$ cat src/rtl/interrupt_pending_ctrl.sv
// Eight-source interrupt pending/offer controller: captures requests into a pending
// vector, offers the highest unmasked source, and tracks acknowledge/end-of-interrupt.
//
// state   | meaning
// IDLE    | no offer outstanding, waiting for a non-empty selection
// OFFER   | irq_valid high, irq_id frozen until irq_ack
// SERVICE | offer accepted, busy high until eoi
module interrupt_pending_ctrl #(
  parameter bit EDGE = 1'b1
) (
  input  logic       clk,
  input  logic       rst_n,
  input  logic [7:0] req_in,
  input  logic [7:0] mask,
  input  logic       irq_ack,
  input  logic       eoi,
  output logic       irq_valid,
  output logic [2:0] irq_id,
  output logic [7:0] pending,
  output logic       busy
);

  typedef enum logic [1:0] {IDLE, OFFER, SERVICE} state_t;

  state_t     state;
  logic [7:0] prev;
  logic [7:0] set_vec;
  logic [7:0] clr_vec;
  logic       sel_valid;
  logic [2:0] sel_id;

  always_comb begin
    set_vec = EDGE ? (req_in & ~prev) : req_in;
  end

  // Ascending scan so the last hit is the highest unmasked index.
  always_comb begin
    sel_valid = 1'b0;
    sel_id    = 3'd0;
    for (int k = 0; k < 8; k++) begin
      if (pending[k] && !mask[k]) begin
        sel_valid = 1'b1;
        sel_id    = 3'(k);
      end
    end
  end

  always_comb begin
    clr_vec = 8'h00;
    if (state == OFFER && irq_ack) clr_vec[irq_id] = 1'b1;
  end

  always_ff @(posedge clk or negedge rst_n) begin
    if (!rst_n) begin
      state     <= IDLE;
      prev      <= 8'h00;
      pending   <= 8'h00;
      irq_valid <= 1'b0;
      irq_id    <= 3'd0;
      busy      <= 1'b0;
    end else begin
      prev    <= req_in;
      // A set on the same edge as the ack clear wins.
      pending <= (pending & ~clr_vec) | set_vec;
      case (state)
        IDLE: begin
          if (sel_valid) begin
            state     <= OFFER;
            irq_id    <= sel_id;
            irq_valid <= 1'b1;
          end
        end
        OFFER: begin
          if (irq_ack) begin
            state     <= SERVICE;
            irq_valid <= 1'b0;
            busy      <= 1'b1;
          end
        end
        SERVICE: begin
          if (eoi) begin
            state <= IDLE;
            busy  <= 1'b0;
          end
        end
        default: begin
          state     <= IDLE;
          irq_valid <= 1'b0;
          busy      <= 1'b0;
        end
      endcase
    end
  end

endmodule

$ cat config.mk
export PLATFORM = ihp-sg13g2
export DESIGN_NAME = interrupt_pending_ctrl
export DESIGN_NICKNAME = d
export VERILOG_FILES = /design/src/rtl/interrupt_pending_ctrl.sv
export SDC_FILE = /design/constraint.sdc
export NUM_CORES = 1
export LEC_CHECK = 0
export BUFFER_PORTS_ARGS = -buffer_cell sg13g2_buf_2
export CORE_MARGIN = 30
export CORE_UTILIZATION = 35
export CTS_CLUSTER_SIZE = 8
export DETAILED_ROUTE_END_ITERATION = 12
export GPL_ROUTABILITY_DRIVEN = 0
export PLACE_DENSITY_LB_ADDON = 0.12
export SYNTH_ARGS = -nofsm -noshare
export SYNTH_HDL_FRONTEND = slang
export SYNTH_SLANG_ARGS = --single-unit
$ cat constraint.sdc
create_clock -name clk -period 0.8 [get_ports clk]
set_input_delay 0.2 -clock clk [delete_from_list [all_inputs] [get_ports clk]]
set_output_delay 0.2 -clock clk [all_outputs]
set_load 0.01 [all_outputs]
==> results of run 1 <==
layout by cell type, fill, tap and decap left out, types with 3 or more instances in the layout:
master    count
inv_1         8
dfrbpq_1     18
a21oi_1       3
nor3_2        3
buf_4         5
o21ai_1      17
or2_1         4
nor2b_1       5
buf_2        38
nor2_1        4
nand2b_1      7
nor2b_2       4
buf_1        26
nand2_1       4
dfrbpq_2      5
a21o_1        3
sequential cells by signal (all words and copies together) (netlist names):
register / flops
busy: 1
irq_id: 3
irq_valid: 1
pending: 8
prev: 8
state: 2
final timing paths:
check / from / to
worst max-delay path: pending[5] / irq_id[1]
worst min-delay path: req_in[2] / prev[2]
worst max register to register: pending[5] / irq_id[1]
worst min register to register: prev[2] / pending[2]
max in group asynchronous: rst_n / irq_id[1]
min in group asynchronous: rst_n / prev[6]
power by group:
| group | internal [mW] | switching, mW |
|---|---|---|
| clock network | 0.262 | 0.256 |
| registers | 1.90 | 0.116 |
| logic | 0.542 | 0.491 |
per-stage QoR:
step           std cells  cell area (µm²)  setup TNS (ps)  power [mW]  utilization
2_1_floorplan         93             1820           -26.8        2.55            -
3_3_place_gp         153             2310            -823        3.03        0.479
3_5_place_dp         153             2310            -966        3.05        0.479
4_1_cts              162             2440            -301        3.60        0.504
5_1_grt              163             2450            -785        3.77        0.507
6_report             163             2450            -264        3.57        0.507
cells by family (layout without fill, tap and decap cells):
logic type      after synthesis  count (layout)  share of synthesized area
compound gates               24              24                      0.130
simple gates                 36              36                      0.197
mux                           2               2                     0.0202
flops                        23              23                      0.627
buf+inv                       8              78                     0.0253
cells in the mapped netlist:
library cell,number
a21o_1,3
a21oi_1,3
a21oi_2,1
dfrbpq_1,23
inv_1,7
inv_2,1
mux2_1,2
nand2_1,4
nand2b_1,7
nand2b_2,1
nand3b_1,1
nor2_1,4
nor2b_1,8
nor2b_2,1
nor3_1,3
nor4_2,2
o21ai_1,17
or2_1,4
or3_1,1
critical path, cell delays in order (launching register included):
cell and delay [ps]:
dfrbpq_2 180, nor2b_2 80, nor4_2 190, a21oi_2 130, mux2_1 150
routing by layer:
metal | routed length, µm | vias up | GRT usage
Metal2 | 2340 | 336 | 0.0824
Metal5 | 0 | - | 0
Metal1 | - | 472 | -
Metal4 | 13 | 0 | 0
Metal3 | 1500 | 4 | 0.0474
cell type report:
class / count / area [µm²]
flip-flops and latches: 23 / 1140
fillers: 302 / 2380
multi-input cells: 62 / 657
clock buffers: 7 / 87.1
inverters: 8 / 45.4
clock inverters: 1 / 5.44
repair buffers: 62 / 519
timing repair:
action,in CTS,in global routing
setup buffers,1,2
gates cloned,0,0
gates resized for setup,4,3
setup endpoints to repair,11,15
pin swaps,3,6
==> summary.md, run 1 <==
| Metric | Value |
|---|---|
| Final Hold Viols | 0 |
| Initial DRC count | 31 |
| CORE AREA | 0.00483 mm² |
| Max-cap violations | 0 |
| Flops & latches, synth | 23 |
| Max Clock Freq | 1160 MHz |
| Well Taps | 0 |
| Cell accounting for the most synthesized area | dfrbpq_1 |
| GR Overflow Total | 0 |
| Setup Slack @ Placement | -99.3 ps |
| Clock-pin slew of the registers on the worst-case setup and hold paths | 50 ps |
| Post-CTS Hold Buffers | 0 |
| Die Area | 0.0173 mm² |
| Nature of the critical path endpoint | flop |
| Maximum vdd ir drop | 8530 µV |
| R2R cell count | 4 |
| DR vias/cell | 4.98 |
| Dpl hpwl | 3180 µm |
| Global-route wire length before repair | 5760 µm |
| Setup ws final | -59.7 ps |
| Row Count | 18 |
| Status | finished with violations |
| Total Wirelength | 3850 µm |
| # diodes | 0 |
| DRC viols | 0 |
| Worst EP required | 870 ps |
| Power per Cell Area | 1460 mW/mm² |
| Initial core utilization | 0.372 |
| Antenna violations before repair | 0 |
| Leakage | 160 nW |
| Num Clock Sinks | 23 |
| Final max-slew violation count | 0 |
| Post-synth top area share | 0.627 |
| CTS tree | done |
| Synth warnings | 1 |
| Layout cell share with drive strength beyond 1 | 0.368 |
| Syn Inst Count | 93 |
| Tmin final | 860 ps |
| Slew HR | 0.933 |
| Worst-Margin Slew | 167 ps |
| Reg-to-reg slack, setup | -60 ps |
| Fin crit share | 1.07 |
| Via count of the first global-routing pass | 879 |
| Largest net degree at the start of global routing | 9 |
| CTS root buf | buf_4 |
| PortBufs | 32 |
| Seq/Total Area, Yosys | 0.627 |
| P&R area growth vs syn | 36.4% |
| Crit path DAT | 930 ps |
| Top post-synthesis cells by area | dfrbpq_1 63%, o21ai_1 8.6%, nor2b_1 4.0% |
| IO Pins | 33 |
| Routed WL per cell | 23.6 µm |
| Netlist cell types | 19 |
| Path type of the worst setup path | flop to flop |
| Min-delay worst type | input port to flop |
| Cell area after synthesis | 0.00180 mm² |
| Clock latency on the worst-skew pair | 190 ps |
| Synth Area per Inst | 19.3 µm² |
| First-pass DRT Iterations | 3 |
| Total track usage | 0.0315 |
| Hold Path Depth | 1 |
| Via count | 812 |
| Die Y | 132 µm |
| Max-fanout violation count | 0 |
| ANT nets after route | 0 |
| RSZ-0062 raised after global routing | true |
| # nets final | 182 |
| Syn_nets | 113 |
| Die Width | 132 µm |
| Number of CTS-inserted buffers | 5 |
| Final setup fails | 8 |
| Clock Tree Buf Depth | 2 |
| CP Launch Type | flop |
| CP max FO | 4 |
| Failing checks | setup timing |
| H-tree depth | 2 |
| Hold slack | 94.6 ps |
| Setup Skew | 4.09 ps |
(Power assumes the default switching activity.)
==> run 2: changes to the inputs <==
--- a/config.mk
+++ b/config.mk
@@ -8,6 +8,7 @@
 export BUFFER_PORTS_ARGS = -buffer_cell sg13g2_buf_2
 export CORE_MARGIN = 30
 export CORE_UTILIZATION = 35
+export CTS_BUF_LIST = sg13g2_buf_4 sg13g2_buf_8
 export CTS_CLUSTER_SIZE = 8
 export DETAILED_ROUTE_END_ITERATION = 12
 export GPL_ROUTABILITY_DRIVEN = 0
==> constraint.sdc (replaced) <==
create_clock -name clk -period 0.9 [get_ports clk]
set_input_delay 0.225 -clock clk [delete_from_list [all_inputs] [get_ports clk]]
set_output_delay 0.225 -clock clk [all_outputs]
set_load 0.01 [all_outputs]
==> run 2 against run 1 <==
The flow now finishes without violations. Power down 15%. Clock power down 18%. Fmax down 4.1%. Wire length down 3.1%. Core utilization down 2.9 points. Via count down 3.7%. Worst hold slack better by 29 ps. Setup slack better by 63 ps. Sequential power down 11%. First-iteration DRC count up 6.5%. Final area down 5.6%. Sequential share of layout area up 2.5 points. Critical endpoint unchanged. Largest cell class unchanged. Highest routed layer is now Metal3.
==> summary.md, run 2 (synthesis results as in run 1) <==
| Metric | Value |
|---|---|
| Final Util | 0.478 |
| Via count | 782 |
| Commonest cells after routing, fill and taps aside | 34 x buf_2, 22 x dfrbpq_1, 17 x o21ai_1, 17 x buf_1, 8 x inv_1 |
| Num Clock Sinks | 23 |
| Setup Slack @ Placement | -48.6 ps |
| Clock Tree Buf Depth | 2 |
| H-tree depth | 2 |
| Final max-slew violation count | 0 |
| Die Y | 132 µm |
| Total Power | 3.03 mW |
| Dpl hpwl | 3120 µm |
| Row Count | 18 |
| Setup TNS Final | 0 ps |
| RSZ-0062 raised after global routing | true |
| Status | complete, no violations |
| Maximum vdd ir drop | 8050 µV |
| Path type of the worst setup path | flop to flop |
| Crit path DAT | 970 ps |
| # nets final | 171 |
| Non-Filler Instances | 150 |
| Setup ws final | 3.74 ps |
| CTS tree | done |
| DR vias/cell | 5.21 |
| GR Overflow Total | 0 |
| Worst EP required | 980 ps |
| IO Pins | 33 |
| Min-delay worst type | input port to flop |
| First-pass DRT Iterations | 4 |
| CP Launch Type | flop |
| Antenna violations before repair | 0 |
| Final setup fails | 0 |
| Total track usage | 0.0312 |
| Well Taps | 0 |
| CORE AREA | 0.00483 mm² |
| # diodes | 0 |
| Setup Skew | 3.59 ps |
| P&R area growth vs syn | 28.7% |
| Clock latency on the worst-skew pair | 190 ps |
| Metal4 wire length | 0 µm |
| Total Wirelength | 3730 µm |
| Number of CTS-inserted buffers | 5 |
| Inst Count DP | 142 |
| Global-route wire length before repair | 5670 µm |
| DRC viols | 0 |
| Largest net degree at the start of global routing | 9 |
| Commonest non-fill, non-tap cell in the layout | buf_2 |
| Initial core utilization | 0.372 |
| Max-fanout violation count | 0 |
| ANT nets after route | 0 |
| Layout cell share with drive strength beyond 1 | 0.313 |
| Initial DRC count | 33 |
| CP max FO | 4 |
| Die Area | 0.0173 mm² |
| Routed WL per cell | 24.9 µm |
| WL Metal3 | 1570 µm |
| CTS root buf | buf_4 |
| Worst-Margin Slew | 183 ps |
| Regs by FF count | pending: 8 flops, prev: 8 flops, irq_id: 3 flops |
| Clock-pin slew of the registers on the worst-case setup and hold paths | 40 ps |
| Max-cap violations | 0 |
| Leakage | 168 nW |
| Via count of the first global-routing pass | 853 |
| Slew HR | 0.927 |
| Power per Cell Area | 1310 mW/mm² |
| Tmin final | 896 ps |
| Final Hold Viols | 0 |
| Fillers | 303 |
| Die Width | 132 µm |
| Nature of the critical path endpoint | flop |
| PortBufs | 32 |
| Wl on Metal2 | 2170 µm |
| Max Clock Freq | 1120 MHz |
| Fin crit share | 0.996 |
run 2: cell count changes in the layout (fill, tap and decap cells not counted):
| cell | delta |
|---|---|
| nor2b_1 | +2 |
| nor2b_2 | -2 |
| nor3_2 | -3 |
| buf_2 | -4 |
| dfrbpq_2 | -4 |
| dfrbpq_1 | +4 |
| nor3_1 | +3 |
| buf_1 | -9 |
run 2: layer usage:
metal,GRT usage,vias to the layer above,share of wire
Metal2,0.0754,337,0.58
Metal4,0,0,0
Metal3,0.0520,0,0.42
Metal1,-,445,-
Metal5,0,-,0
run 2: worst paths after layout:
kind                                  from    endpoint  slack [ps]  cells after the start
worst max-delay path            pending[7]   irq_id[1]           4                      4
worst min-delay path             req_in[4]     prev[4]         120                      1
worst max register to register  pending[7]   irq_id[1]           4                      4
worst min register to register     prev[6]  pending[6]         260                      1
max in group asynchronous            rst_n   irq_valid         420                      2
min in group asynchronous            rst_n  pending[5]         280                      1
run 2: layout make-up:
type                    count  area (µm²)  area share
clock inverters             1        5.44     0.00235
flip-flops and latches     23        1130       0.488
clock buffers               5        72.6      0.0314
repair buffers             51         432       0.187
inverters                   8        45.4      0.0196
multi-input cells          62         628       0.272
run 2: stage by stage:
stage,hold slack (ps),instance area [µm²]
floorplan,244,1800
finish,124,2310
CTS,115,2300
detailed placement,249,2210
global placement,247,2210
global route,107,2310
run 2: timing repair:
action / in CTS / in global routing
setup endpoints to repair: 2 / 4
pin swaps: 2 / 2
resized for setup: 2 / 0
hold buffers: 0 / 0
gates cloned: 0 / 0
setup buffers: 0 / 2
run 2: worst max-delay path, cell delays in order (launching register included):
cell and delay, ps:
dfrbpq_2 190, nor2b_2 90, nor4_2 200, a21oi_2 150, mux2_1 150
run 2: power breakdown:
part	internal, mW	total (mW)	switching, mW
combinational	0.422	0.820	0.398
clock	0.208	0.423	0.214
sequential	1.68	1.79	0.111
total	2.31	3.03	0.723
==> run 3: changes to the inputs <==
==> constraint.sdc (replaced) <==
create_clock -name clk -period 1.05 [get_ports clk]
set_input_delay 0.2625 -clock clk [delete_from_list [all_inputs] [get_ports clk]]
set_output_delay 0.2625 -clock clk [all_outputs]
set_load 0.01 [all_outputs]
==> run 3 against run 2 <==
Core utilization down 2.4 points. Global-route usage down 0.11 points. Largest cell class unchanged. Clock-buffer cell count unchanged. Clock skew down 1.5 ps. Via count down 10%. Wire length down 3.8%. Non-clock buffer count down 15.
==> summary.md, run 3 (synthesis results as in run 1) <==
| Metric | Value |
|---|---|
| Die Area | 0.0173 mm² |
| Dpl hpwl | 3030 µm |
| Die Y | 132 µm |
| Layout cell share with drive strength beyond 1 | 0.333 |
| Final Hold Viols | 0 |
| # diodes | 0 |
| Max-cap violations | 0 |
| Max layer used | Metal4 |
| Hold Path End | prev[0] |
| Worst-Margin Slew | 180 ps |
| Hold slack | 158 ps |
| CP max FO | 4 |
| Reg-to-reg slack, setup | 130 ps |
| Total track usage | 0.0301 |
| RSZ-0062 raised after global routing | false |
| Total Wirelength | 3590 µm |
| Crit path DAT | 1000 ps |
| GR Overflow Total | 0 |
| R2R cell count | 4 |
| Largest net degree at the start of global routing | 9 |
| Clock latency on the worst-skew pair | 190 ps |
| Commonest cells after routing, fill and taps aside | 34 x buf_2, 23 x dfrbpq_1, 17 x o21ai_1 |
| DP Area | 0.00212 mm² |
| Min-delay worst type | input port to flop |
| PortBufs | 32 |
| Post-route cell area | 0.00220 mm² |
| CTS root buf | buf_4 |
| Row Count | 18 |
| Setup TNS Final | 0 ps |
| Final setup fails | 0 |
| Worst r2r dst | irq_id[1] |
| DR vias/cell | 5.19 |
| Critical R2R Launch | pending[6] |
| ANT nets after route | 0 |
| Fin crit share | 0.879 |
| # resized after CTS | 0 |
| DRC viols | 0 |
| Fillers | 301 |
| Clock-pin slew of the registers on the worst-case setup and hold paths | 40 ps |
| Initial core utilization | 0.372 |
| Nature of the critical path endpoint | flop |
| Via count of the first global-routing pass | 750 |
| Metal4 wire length | 3 µm |
| Path type of the worst setup path | flop to flop |
| Worst EP required | 1130 ps |
| Global-route wire length before repair | 5360 µm |
| Slew HR | 0.928 |
| Commonest non-fill, non-tap cell in the layout | buf_2 |
| Setup Skew | 2.10 ps |
| Maximum vdd ir drop | 10100 µV |
| # nets final | 156 |
| Final max-slew violation count | 0 |
| Routed WL per cell | 26.6 µm |
| Initial DRC count | 23 |
| Antenna violations before repair | 0 |
| Max-fanout violation count | 0 |
| Setup ws final | 128 ps |
| Max Clock Freq | 1080 MHz |
| HP Start | req_in[0] |
| Status | complete, no violations |
| Final Util | 0.455 |
| Tmin final | 922 ps |
| CP Launch Type | flop |
| P&R area growth vs syn | 22.3% |
| CORE AREA | 0.00483 mm² |
| Regs by FF count | pending: 8 flops, prev: 8 flops, irq_id: 3 flops |
| Setup Slack @ Placement | 60.7 ps |
| Wl on Metal2 | 2160 µm |
| IO Pins | 33 |
| Hold Path Depth | 1 |
| Setup bufs post-CTS | 0 |
| H-tree depth | 2 |
| Inst Count DP | 129 |
| Well Taps | 0 |
| Total Power | 2.52 mW |
| CTS tree | done |
| WL Metal3 | 1430 µm |
| Num Clock Sinks | 23 |
| Clock Tree Buf Depth | 2 |
| Leakage | 174 nW |
| Die Width | 132 µm |
| Non-Filler Instances | 135 |
| Number of CTS-inserted buffers | 5 |
| Power per Cell Area | 1150 mW/mm² |
| Via count | 701 |
| First-pass DRT Iterations | 4 |
| Post-CTS Hold Buffers | 0 |
-- run 3: area by class of cell --
cell class	instances	area (µm²)	share of cell area
flip-flops and latches	23	1130	0.513
multi-input cells	62	624	0.284
repair buffers	36	323	0.147
clock buffers	5	72.6	0.0330
inverters	8	45.4	0.0206
clock inverters	1	5.44	0.00248
-- run 3: worst max path at each step --
stage / startpoint / end / slack [ps] / cells past startpoint
2_1_floorplan: irq_ack / pending[6] / 200 / 4
3_3_place_gp: mask[7] / irq_id[0] / 80 / 5
3_5_place_dp: mask[7] / irq_id[1] / 60 / 5
4_1_cts: pending[6] / irq_id[1] / 130 / 4
5_1_grt: state[0] / pending[6] / 50 / 4
6_report: pending[6] / irq_id[1] / 130 / 4
-- run 3: critical path, cell delays in order, from the launching register on --
cell and delay, ps:
dfrbpq_1 200, nor2b_2 110, nor4_2 200, a21oi_2 150, mux2_1 150
-- run 3: power breakdown --
part / total (mW) / switching, mW / internal (mW)
combinational: 0.597 / 0.284 / 0.313
clock: 0.365 / 0.187 / 0.178
sequential: 1.56 / 0.122 / 1.43
total: 2.52 / 0.593 / 1.93
-- run 3: per-layer routing --
metal   up-vias  track usage
Metal5        -            0
Metal2      281       0.0780
Metal3        2       0.0461
Metal4        0            0
Metal1      418            -
